**config.mk**
```make
export PLATFORM = ihp-sg13g2
export DESIGN_NAME = rps_remote_player_flat
export DESIGN_NICKNAME = d
export VERILOG_FILES = /design/src/rtl/rps_remote_player_if.sv /design/src/rtl/rps_remote_player.sv /design/src/flat_wrapper.sv
export SDC_FILE = /design/constraint.sdc
export NUM_CORES = 1
export LEC_CHECK = 0
export BUFFER_PORTS_ARGS = -buffer_cell sg13g2_buf_2
export CAP_MARGIN = 40
export CORE_MARGIN = 22
export CORE_UTILIZATION = 39
export CTS_CLUSTER_SIZE = 4
export DETAILED_ROUTE_END_ITERATION = 10
export PLACE_DENSITY = 0.6
export SYNTH_ARGS = -nofsm -noshare
export SYNTH_HDL_FRONTEND = slang
export SYNTH_SLANG_ARGS = --single-unit
```
**constraint.sdc**
```tcl
create_clock -name CLK -period 1.4 [get_ports CLK]
set_clock_uncertainty 0.2 [all_clocks]
set_input_delay 0.21 -clock CLK [delete_from_list [all_inputs] [get_ports CLK]]
set_output_delay 0.21 -clock CLK [all_outputs]
set_load 0.02 [all_outputs]
```
**src/rtl/rps_remote_player_if.sv**
```systemverilog
// Link-side signal bundle for the rock-paper-scissors initiator board.
// The slave modport belongs to the player; master is the peer/host side.
interface rps_remote_player_if #(
  parameter int TALLY_W = 8
);
  logic               start;
  logic [1:0]         move;
  logic [2:0]         score_in;
  logic [2:0]         move_n;
  logic               busy;
  logic               result_valid;
  logic [1:0]         result;
  logic               error;
  logic [TALLY_W-1:0] wins;
  logic [TALLY_W-1:0] losses;
  logic [TALLY_W-1:0] ties;

  modport master (
    output start, move, score_in,
    input  move_n, busy, result_valid, result, error, wins, losses, ties
  );

  modport slave (
    input  start, move, score_in,
    output move_n, busy, result_valid, result, error, wins, losses, ties
  );
endinterface

```
**src/rtl/rps_remote_player.sv**
```systemverilog
// Plays one rock-paper-scissors round against a peer board: presses a move line,
// waits for the peer's score lines to settle, decodes and tallies the outcome.
module rps_remote_player #(
  parameter int SETTLE_CYCLES  = 16,
  parameter int STABLE_CYCLES  = 8,
  parameter int TIMEOUT_CYCLES = 1024,
  parameter int HOLDOFF_CYCLES = 64,
  parameter int TALLY_W        = 8
) (
  input logic               CLK,
  input logic               RST,
  rps_remote_player_if.slave bus
);

  localparam int CNT_MAX = (SETTLE_CYCLES > HOLDOFF_CYCLES) ? SETTLE_CYCLES : HOLDOFF_CYCLES;
  localparam int CNT_W   = $clog2(CNT_MAX + 1);
  localparam int STB_W   = $clog2(STABLE_CYCLES + 1);
  localparam int TMO_W   = $clog2(TIMEOUT_CYCLES + 1);

  localparam logic [CNT_W-1:0] SETTLE_LAST = CNT_W'(SETTLE_CYCLES - 1);
  localparam logic [CNT_W-1:0] HOLD_LAST   = CNT_W'(HOLDOFF_CYCLES - 1);
  localparam logic [STB_W-1:0] STABLE_DONE = STB_W'(STABLE_CYCLES);
  localparam logic [TMO_W-1:0] TMO_LAST    = TMO_W'(TIMEOUT_CYCLES - 1);

  typedef enum logic [1:0] {
    S_IDLE,
    S_PRESS,
    S_SAMPLE,
    S_RELEASE
  } state_t;

  state_t             state_q, state_d;
  logic [1:0]         move_q, move_d;
  logic [CNT_W-1:0]   cnt_q, cnt_d;
  logic [STB_W-1:0]   stable_q, stable_d;
  logic [TMO_W-1:0]   tmo_q, tmo_d;
  logic [2:0]         prev_q, prev_d;
  logic [2:0]         meta_q, sync_q;
  logic [1:0]         result_q, result_d;
  logic               result_valid_q, result_valid_d;
  logic               error_q, error_d;
  logic [2:0]         inc_d;
  logic [TALLY_W-1:0] tally_q [3];
  logic [TALLY_W-1:0] tally_d [3];
  logic [2:0]         move_n_c;
  logic               busy_c;
  logic               score_valid;
  logic [1:0]         prev_code;

  function automatic logic [1:0] code_of(input logic [2:0] s);
    logic [1:0] c;
    c = 2'd0;
    case (s)
      3'b001:  c = 2'd1;
      3'b010:  c = 2'd2;
      3'b100:  c = 2'd3;
      default: c = 2'd0;
    endcase
    return c;
  endfunction

  // Peer score lines are asynchronous to us.
  always_ff @(posedge CLK) begin
    if (RST) begin
      meta_q <= 3'b000;
      sync_q <= 3'b000;
    end else begin
      meta_q <= bus.score_in;
      sync_q <= meta_q;
    end
  end

  assign score_valid = (code_of(sync_q) != 2'd0);
  assign prev_code   = code_of(prev_q);

  always_ff @(posedge CLK) begin
    if (RST) begin
      state_q        <= S_IDLE;
      move_q         <= 2'd0;
      cnt_q          <= '0;
      stable_q       <= '0;
      tmo_q          <= '0;
      prev_q         <= 3'b000;
      result_q       <= 2'd0;
      result_valid_q <= 1'b0;
      error_q        <= 1'b0;
    end else begin
      state_q        <= state_d;
      move_q         <= move_d;
      cnt_q          <= cnt_d;
      stable_q       <= stable_d;
      tmo_q          <= tmo_d;
      prev_q         <= prev_d;
      result_q       <= result_d;
      result_valid_q <= result_valid_d;
      error_q        <= error_d;
    end
  end

  always_comb begin
    state_d        = state_q;
    move_d         = move_q;
    cnt_d          = cnt_q;
    stable_d       = stable_q;
    tmo_d          = tmo_q;
    prev_d         = prev_q;
    result_d       = result_q;
    result_valid_d = 1'b0;
    error_d        = 1'b0;
    inc_d          = 3'b000;
    case (state_q)
      S_IDLE: begin
        if (bus.start && (bus.move != 2'd0)) begin
          move_d  = bus.move;
          cnt_d   = '0;
          state_d = S_PRESS;
        end
      end
      S_PRESS: begin
        cnt_d = cnt_q + 1'b1;
        if (cnt_q == SETTLE_LAST) begin
          stable_d = '0;
          tmo_d    = '0;
          state_d  = S_SAMPLE;
        end
      end
      S_SAMPLE: begin
        prev_d = sync_q;
        tmo_d  = tmo_q + 1'b1;
        // A completed stable run takes priority over a coincident timeout.
        if (stable_q == STABLE_DONE) begin
          result_valid_d = 1'b1;
          result_d       = prev_code;
          inc_d          = {prev_code == 2'd3, prev_code == 2'd2, prev_code == 2'd1};
          cnt_d          = '0;
          state_d        = S_RELEASE;
        end else if (tmo_q == TMO_LAST) begin
          error_d = 1'b1;
          cnt_d   = '0;
          state_d = S_RELEASE;
        end else if (!score_valid) begin
          stable_d = '0;
        end else if (sync_q == prev_q) begin
          stable_d = stable_q + 1'b1;
        end else begin
          stable_d = STB_W'(1);
        end
      end
      S_RELEASE: begin
        cnt_d = cnt_q + 1'b1;
        if (cnt_q == HOLD_LAST) begin
          state_d = S_IDLE;
        end
      end
      default: state_d = S_IDLE;
    endcase
  end

  always_comb begin
    move_n_c = 3'b111;
    busy_c   = (state_q != S_IDLE);
    if ((state_q == S_PRESS) || (state_q == S_SAMPLE)) begin
      case (move_q)
        2'd1:    move_n_c = 3'b110;
        2'd2:    move_n_c = 3'b101;
        2'd3:    move_n_c = 3'b011;
        default: move_n_c = 3'b111;
      endcase
    end
  end

  // Index 0 = wins, 1 = losses, 2 = ties; each saturates at all-ones.
  generate
    for (genvar gi = 0; gi < 3; gi++) begin : g_tally
      assign tally_d[gi] = (inc_d[gi] && (tally_q[gi] != {TALLY_W{1'b1}}))
                         ? tally_q[gi] + 1'b1 : tally_q[gi];
    end
  endgenerate

  always_ff @(posedge CLK) begin
    if (RST) begin
      for (int i = 0; i < 3; i++) begin
        tally_q[i] <= '0;
      end
    end else begin
      tally_q <= tally_d;
    end
  end

  assign bus.move_n       = move_n_c;
  assign bus.busy         = busy_c;
  assign bus.result_valid = result_valid_q;
  assign bus.result       = result_q;
  assign bus.error        = error_q;
  assign bus.wins         = tally_q[0];
  assign bus.losses       = tally_q[1];
  assign bus.ties         = tally_q[2];

endmodule
```
**src/flat_wrapper.sv**
```systemverilog
// flat-port wrapper written by rule: the top's interface ports become plain ports
module rps_remote_player_flat 
#(
  parameter int SETTLE_CYCLES  = 16,
  parameter int STABLE_CYCLES  = 8,
  parameter int TIMEOUT_CYCLES = 1024,
  parameter int HOLDOFF_CYCLES = 64,
  parameter int TALLY_W        = 8
)
  (CLK, RST, bus_start, bus_move, bus_score_in, bus_move_n, bus_busy, bus_result_valid, bus_result, bus_error, bus_wins, bus_losses, bus_ties);
  rps_remote_player_if #(.TALLY_W(TALLY_W)) bus_i ();
  input logic CLK;
  input logic RST;
  input wire logic [$bits(bus_i.start)-1:0] bus_start;
  input wire logic [$bits(bus_i.move)-1:0] bus_move;
  input wire logic [$bits(bus_i.score_in)-1:0] bus_score_in;
  output wire logic [$bits(bus_i.move_n)-1:0] bus_move_n;
  output wire logic [$bits(bus_i.busy)-1:0] bus_busy;
  output wire logic [$bits(bus_i.result_valid)-1:0] bus_result_valid;
  output wire logic [$bits(bus_i.result)-1:0] bus_result;
  output wire logic [$bits(bus_i.error)-1:0] bus_error;
  output wire logic [$bits(bus_i.wins)-1:0] bus_wins;
  output wire logic [$bits(bus_i.losses)-1:0] bus_losses;
  output wire logic [$bits(bus_i.ties)-1:0] bus_ties;
  assign bus_i.start = bus_start;
  assign bus_i.move = bus_move;
  assign bus_i.score_in = bus_score_in;
  assign bus_move_n = bus_i.move_n;
  assign bus_busy = bus_i.busy;
  assign bus_result_valid = bus_i.result_valid;
  assign bus_result = bus_i.result;
  assign bus_error = bus_i.error;
  assign bus_wins = bus_i.wins;
  assign bus_losses = bus_i.losses;
  assign bus_ties = bus_i.ties;
  rps_remote_player #(.SETTLE_CYCLES(SETTLE_CYCLES), .STABLE_CYCLES(STABLE_CYCLES), .TIMEOUT_CYCLES(TIMEOUT_CYCLES), .HOLDOFF_CYCLES(HOLDOFF_CYCLES), .TALLY_W(TALLY_W)) u_core (.CLK(CLK), .RST(RST), .bus(bus_i));
endmodule
```
==> metrics.log, run 1 <==
[metrics] number of max-fanout violations in the final report: 1
[metrics] Tcrit/Tclk final: 100.1%
[metrics] RePlAce Congestion: 0.5036
[metrics] leakage component of the power: 510.6 nW
[metrics] Chip Height: 169.5 µm
[metrics] worst hold margin: 58.70 ps
[metrics] number of clock sinks seen by CTS: 63
[metrics] launch instance of the worst register-to-register path: u_core.state_q[1]$_SDFFE_PP0P_
[metrics] Post-Syn Area per Cell: 16.15 µm²
[metrics] total congestion overflow after global routing: 0
[metrics] fraction of layout instances using a drive strength above 1: 17.14%
[metrics] path depth of the worst reg2reg path: 8
[metrics] Clk Latency, worst-skew pair: 340 ps
[metrics] crit-path leading delay family: buffers and inverters
[metrics] Via-to-Cell Ratio: 5.320
[metrics] count of boundary I/O pins: 40
[metrics] final core utilization: 51.53%
[metrics] cell at the root of the clock tree: sg13g2_buf_4
[metrics] most common library cell in the layout ignoring fill and taps: sg13g2_tiehi
[metrics] HP Start: u_core.meta_q[2]$_SDFF_PP0_
[metrics] run status: finished, violations left
[metrics] worst slew margin relative to its limit: 89.33%
[metrics] clock slew at the register clock pins of the worst setup and hold paths: 30 ps
[metrics] critical path's most frequent cell: sg13g2_buf_2
[metrics] Max Transition Viols Final: 0
[metrics] buffers from clock root to sink, at most: 2
[metrics] maximum number of pins on one net before global-route repair: 17
[metrics] violated checks: max-fanout violations, negative setup slack
[metrics] category of the worst setup path capture point: register
[metrics] reported max-cap violation count: 0
[metrics] final setup violation count: 2
[metrics] stage delay of the slowest cell on the critical path: 200 ps
[metrics] flop2flop setup slack: -2 ps
[metrics] H-tree Lvls: 4
[metrics] sequential area share after synthesis: 50.28%
[metrics] worst setup margin: -1.574 ps
[metrics] WL Metal2: 6391 µm
[metrics] number of standard-cell rows in the floorplan: 33
[metrics] Most used DFF post-synth: sg13g2_dfrbpq_1
[metrics] synthesized area: 6138 µm²
[metrics] area of the core: 15630 µm²
[metrics] final routed wirelength across all metal layers: 11290 µm
[metrics] DIE WIDTH: 169.5 µm
[metrics] minimum clock period: 1402 ps
[metrics] slowest stage cell, crit path: sg13g2_dfrbpq_2
[metrics] net count of the finished layout: 562
[metrics] worst min-delay path class: register to register
[metrics] Metal3 WL: 4794 µm
[metrics] data arrival time of the critical path: 1410 ps
[metrics] RSZ-0062 raised after global routing: true
[metrics] commonest non-fill, non-tap cells in the layout: sg13g2_tiehi (63), sg13g2_buf_1 (60), sg13g2_dfrbpq_1 (58)
[metrics] synthesized netlist cell count: 380
[metrics] top metal layer carrying routed signals: Metal4
[metrics] post-DP HPWL: 8285 µm
[metrics] slew of the pin with the lowest slew margin: 267.6 ps
[metrics] Final Hold Fails: 0
[metrics] hold-critical path endpoint: u_core.sync_q[2]$_SDFF_PP0_
[metrics] routed vias: 3011
[metrics] number of buffers added on ports: 39
[metrics] Synth Warn #: 1
[metrics] total length of routed Metal4 wires: 102 µm
[metrics] Setup CP Type: register to register
[metrics] Hold Path Depth: 1
[metrics] kind of launch point of the worst setup path: register
[metrics] Total Routing Usage GR: 5.562%
[metrics] number of stages on the worst setup path: 8
[metrics] wire length of the first global-routing pass: 18190 µm
[metrics] number of antenna cells inserted: 0
[metrics] fmax: 713.5 MHz
[metrics] post-route antenna net violation count: 0
[metrics] post-route DRC violation count: 0
[metrics] number of antenna violations at the first check in global routing: 0
[metrics] clock tree from TritonCTS: done
[metrics] peak fanout along the critical path: 7
[metrics] power density relative to cell area: 525.1 nW/µm²
[metrics] cell chain of the critical path: buf_2 -> nand2b_2 -> buf_1 -> nor3_1 -> a221oi_1 -> buf_2 -> a21o_1 -> a21oi_1
[metrics] area growth from synthesis to final layout: 31.19%
[metrics] required time reported for the critical path endpoint: 1410 ps
[metrics] library cells used by synthesis: 32
[metrics] terminus of the critical flop-to-flop path: u_core.stable_q[3]$_SDFFE_PP0P_
[metrics] CP Buf/Inv Count: 3
[metrics] WL/cell: 19.94 µm
[metrics] Starting Density: 39.28%
[metrics] worst-case setup slack after placement: -21.76 ps
[metrics] first-pass detailed-route iteration total: 4
[metrics] number of well taps: 0
[metrics] worst supply voltage drop on vdd: 5815 µV
[metrics] area enclosed by the die boundary: 28720 µm²
[metrics] vias in the first global route: 3046
[metrics] initial drt markers: 119
[metrics] launching element of the worst setup path: u_core.state_q[1]$_SDFFE_PP0P_
[metrics] CTS Buf Count: 17
[metrics] synthesized flop and latch total: 63
## logic make-up (layout without fill, tap and decap cells)
group	Yosys count	after routing	synth area share, %
xor+xnor	25	25	5.912
compound gates	64	64	9.755
simple gates	188	188	29.12
mux	2	2	0.5912
flops	63	63	50.28
buf+inv	37	161	4.227
other cells	1	63	0.1182
## flip-flops by register name, summed over array words and instances (netlist names)
| signal | flops |
|---|---|
| u_core.tmo_q | 11 |
| u_core.bus.losses | 8 |
| u_core.bus.ties | 8 |
| u_core.bus.wins | 8 |
| u_core.cnt_q | 7 |
| u_core.stable_q | 4 |
| u_core.meta_q | 3 |
| u_core.prev_q | 3 |
| u_core.sync_q | 3 |
| u_core.bus.result | 2 |
| u_core.move_q | 2 |
| u_core.state_q | 2 |
| u_core.bus.error | 1 |
| u_core.bus.result_valid | 1 |
## layout make-up
type,instances,area [µm²]
tie,63,457.2
fill,908,7575
sequential,63,3095
clock buffer,30,486.3
timing repair buffer,112,1056
inverter,18,97.98
clock inverter,1,5.443
multi-input combinational,279,2854
## how the worst max path moves through the flow
stage / end / slack (ps)
final: u_core.stable_q[3]$_SDFFE_PP0P_ / -2
after floorplan: u_core.bus.wins[5]$_SDFFE_PP0P_ / -2
after CTS: bus_move_n[0] / -20
after global placement: u_core.bus.losses[1]$_SDFFE_PP0P_ / 50
after global routing: u_core.bus.ties[5]$_SDFFE_PP0P_ / -80
after detailed placement: u_core.tmo_q[10]$_SDFFE_PP0P_ / -20
## timing repair
item	4_1_cts	5_1_grt
cloned	0	0
hold buffers	8	0
pin swaps	6	22
setup endpoints to repair	6	46
hold endpoints to repair	7	0
gates resized for setup	7	16
setup buffers	4	7
## stage by stage
stage,cell area [µm²],instances,TNS [ps],total power (W)
global placement,7218,517,0,0.002688
global route,8052,566,-980.0,0.004368
CTS,7931,560,-33.87,0.004261
finish,8052,566,-1.722,0.004228
floorplan,6608,442,-1.942,0.002633
detailed placement,7218,517,-21.76,0.002693
## metal layers
layer | global-route usage (%) | up-vias
Metal1 | - | 1675
Metal2 | 14.58 | 1311
Metal5 | 0 | -
Metal4 | 0 | 0
Metal3 | 8.414 | 25
## report_power, final
group / internal [W] / switching (W) / total [W]
logic: 0.0000973 / 0.000134 / 0.000231
clock network: 0.000967 / 0.000551 / 0.00152
registers: 0.00247 / 0.0000112 / 0.00248
## synthesized netlist by cell type (all sizes together) (2+ instances only)
cell type / number / area share, %
a21o: 2 / 0.41
a21oi: 38 / 5.6
a221oi: 2 / 0.47
and2: 10 / 1.5
and3: 3 / 0.62
and4: 6 / 1.4
buf: 19 / 2.6
dfrbpq: 63 / 50
inv: 18 / 1.6
mux2: 2 / 0.59
nand2: 28 / 3.3
nand2b: 7 / 1.1
nand3: 26 / 3.8
nand3b: 9 / 1.9
nand4: 23 / 4.1
nor2: 33 / 3.9
nor2b: 14 / 2.1
nor3: 16 / 2.6
nor4: 6 / 1.4
o21ai: 22 / 3.3
or2: 2 / 0.30
or3: 4 / 0.83
xnor2: 9 / 2.1
xor2: 16 / 3.8
Power figures use the tool's default switching activity.
==> run 2, diff against run 1 <==
Settings changed: CORE_UTILIZATION 39 to 53, PLACE_DENSITY 0.6 to 0.78.
==> metrics.log, run 2 (synthesized netlist as in run 1, its figures left out) <==
[metrics] required time reported for the critical path endpoint: 1400 ps
[metrics] Setup CP Type: register to register
[metrics] capture point of the worst path: u_core.stable_q[0]$_SDFFE_PP0P_
[metrics] wire length of the first global-routing pass: 18380 µm
[metrics] area growth from synthesis to final layout: 33.90%
[metrics] final routed wirelength across all metal layers: 11750 µm
[metrics] final setup violation count: 8
[metrics] max FFs per register: 11
[metrics] worst min-delay path class: register to register
[metrics] launch instance of the worst register-to-register path: u_core.cnt_q[3]$_SDFFE_PP0P_
[metrics] initial drt markers: 251
[metrics] routed vias: 3223
[metrics] net count of the finished layout: 574
[metrics] commonest non-fill, non-tap cells in the layout: sg13g2_buf_1 (72), sg13g2_tiehi (63), sg13g2_dfrbpq_1 (57)
[metrics] number of max-fanout violations in the final report: 1
[metrics] first-pass detailed-route iteration total: 4
[metrics] area of the core: 11380 µm²
[metrics] worst hold margin: 58.08 ps
[metrics] category of the worst setup path capture point: register
[metrics] worst setup margin: -126.4 ps
[metrics] run status: finished, violations left
[metrics] clock slew at the register clock pins of the worst setup and hold paths: 30 ps
[metrics] data arrival time of the critical path: 1530 ps
[metrics] number of clock sinks seen by CTS: 63
[metrics] WL/cell: 20.33 µm
[metrics] maximum number of pins on one net before global-route repair: 17
[metrics] number of standard-cell rows in the floorplan: 28
[metrics] Clk Latency, worst-skew pair: 330 ps
[metrics] count of boundary I/O pins: 40
[metrics] Max Transition Viols Final: 0
[metrics] Via-to-Cell Ratio: 5.576
[metrics] Chip Height: 151.6 µm
[metrics] reported max-cap violation count: 0
[metrics] final non-filler cell total: 578
[metrics] RSZ-0062 raised after global routing: true
[metrics] number of antenna violations at the first check in global routing: 0
[metrics] Final Hold Fails: 0
[metrics] cell area after layout: 8219 µm²
[metrics] fmax: 655.1 MHz
[metrics] register with the highest flop count: u_core.tmo_q
[metrics] CTS Buf Count: 17
[metrics] placed cell count: 518
[metrics] number of antenna cells inserted: 0
[metrics] final core utilization: 72.23%
[metrics] total congestion overflow after global routing: 0
[metrics] H-tree Lvls: 4
[metrics] Starting Density: 53.94%
[metrics] most common library cell in the layout ignoring fill and taps: sg13g2_buf_1
[metrics] slew of the pin with the lowest slew margin: 256.8 ps
[metrics] cell at the root of the clock tree: sg13g2_buf_4
[metrics] RePlAce Congestion: 0.5237
[metrics] peak fanout along the critical path: 7
[metrics] post-route antenna net violation count: 0
[metrics] worst slew margin relative to its limit: 89.76%
[metrics] Setup Total Neg Slack: -450.1 ps
[metrics] minimum clock period: 1526 ps
[metrics] fraction of layout instances using a drive strength above 1: 17.82%
[metrics] DIE WIDTH: 151.6 µm
[metrics] Fill cells: 510
[metrics] clock tree from TritonCTS: done
[metrics] terminus of the critical flop-to-flop path: u_core.stable_q[0]$_SDFFE_PP0P_
[metrics] path depth of the worst reg2reg path: 6
[metrics] post-route DRC violation count: 0
[metrics] launching element of the worst setup path: u_core.cnt_q[3]$_SDFFE_PP0P_
[metrics] post-DP HPWL: 8249 µm
[metrics] placed cell areas: 7247 µm²
[metrics] Tcrit/Tclk final: 109.0%
[metrics] kind of launch point of the worst setup path: register
[metrics] violated checks: max-fanout violations, negative setup slack
[metrics] Total Routing Usage GR: 6.864%
[metrics] vias in the first global route: 3051
[metrics] buffers from clock root to sink, at most: 2
[metrics] power density relative to cell area: 514.6 nW/µm²
[metrics] flop2flop setup slack: -130 ps
[metrics] area enclosed by the die boundary: 22990 µm²
[metrics] number of buffers added on ports: 39
[metrics] leakage component of the power: 248.3 nW
[metrics] worst supply voltage drop on vdd: 4082 µV
[metrics] number of well taps: 0
run 2: cell count changes in the layout (fill, tap and decap cells not counted), moves of 2 or more:
cell	previous run	this run
sg13g2_buf_8	20	24
sg13g2_buf_4	4	2
sg13g2_nor2_2	1	3
sg13g2_buf_1	60	72
sg13g2_buf_2	51	49
sg13g2_nor2_1	32	30
run 2: power breakdown:
| part | switching, W | total (W) | internal (W) |
|---|---|---|---|
| clock network | 0.000526 | 0.00149 | 0.000966 |
| logic | 0.000144 | 0.000258 | 0.000114 |
| registers | 0.0000120 | 0.00248 | 0.00247 |
| total | 0.000682 | 0.00423 | 0.00355 |
run 2: area by class of cell:
type / count / area, µm² / share of cell area (%)
Clock buffer: 30 / 486.3 / 5.916
Clock inverter: 1 / 5.443 / 0.06623
Inverter: 18 / 97.98 / 1.192
Multi-Input combinational cell: 279 / 2885 / 35.10
Sequential cell: 63 / 3097 / 37.68
Tie cell: 63 / 457.2 / 5.563
Timing Repair Buffer: 124 / 1190 / 14.48
run 2: how the worst min path moves through the flow:
stage,start,to,cells past startpoint
floorplan,u_core.meta_q[0]$_SDFF_PP0_,u_core.sync_q[0]$_SDFF_PP0_,1
global placement,u_core.meta_q[0]$_SDFF_PP0_,u_core.sync_q[0]$_SDFF_PP0_,1
detailed placement,u_core.meta_q[2]$_SDFF_PP0_,u_core.sync_q[2]$_SDFF_PP0_,1
CTS,u_core.meta_q[2]$_SDFF_PP0_,u_core.sync_q[2]$_SDFF_PP0_,1
global route,u_core.meta_q[2]$_SDFF_PP0_,u_core.sync_q[2]$_SDFF_PP0_,1
finish,u_core.meta_q[2]$_SDFF_PP0_,u_core.sync_q[2]$_SDFF_PP0_,1
run 2: metal layers:
layer / up-vias / GRT usage [%] / wire length, µm
Metal1: 1703 / - / -
Metal2: 1427 / 19.38 / 6651
Metal3: 91 / 9.344 / 4552
Metal4: 2 / 0 / 542
Metal5: - / 0 / 2
run 2: repair_timing:
item	CTS	global route
setup endpoints to repair	4	42
hold endpoints to repair	9	0
gates cloned	0	0
setup buffers	7	15
pin swaps	6	34
resized for setup	7	30
hold buffers	7	0
run 2: stage by stage:
stage / setup WS [ps] / power (W)
6_report: -126.4 / 0.004229
5_1_grt: -181.9 / 0.004375
4_1_cts: -17.51 / 0.004229
3_5_place_dp: 9.593 / 0.002696
3_3_place_gp: 34.24 / 0.002689
2_1_floorplan: -1.942 / 0.002633
run 2: worst max-delay path, cell delays in order, from the launching register on:
cell and delay [ps]:
sg13g2_dfrbpq_1 180, sg13g2_and4_2 200, sg13g2_nand4_1 190, sg13g2_a221oi_1 220, sg13g2_buf_2 170, sg13g2_nand4_1 140, sg13g2_a21oi_1 100
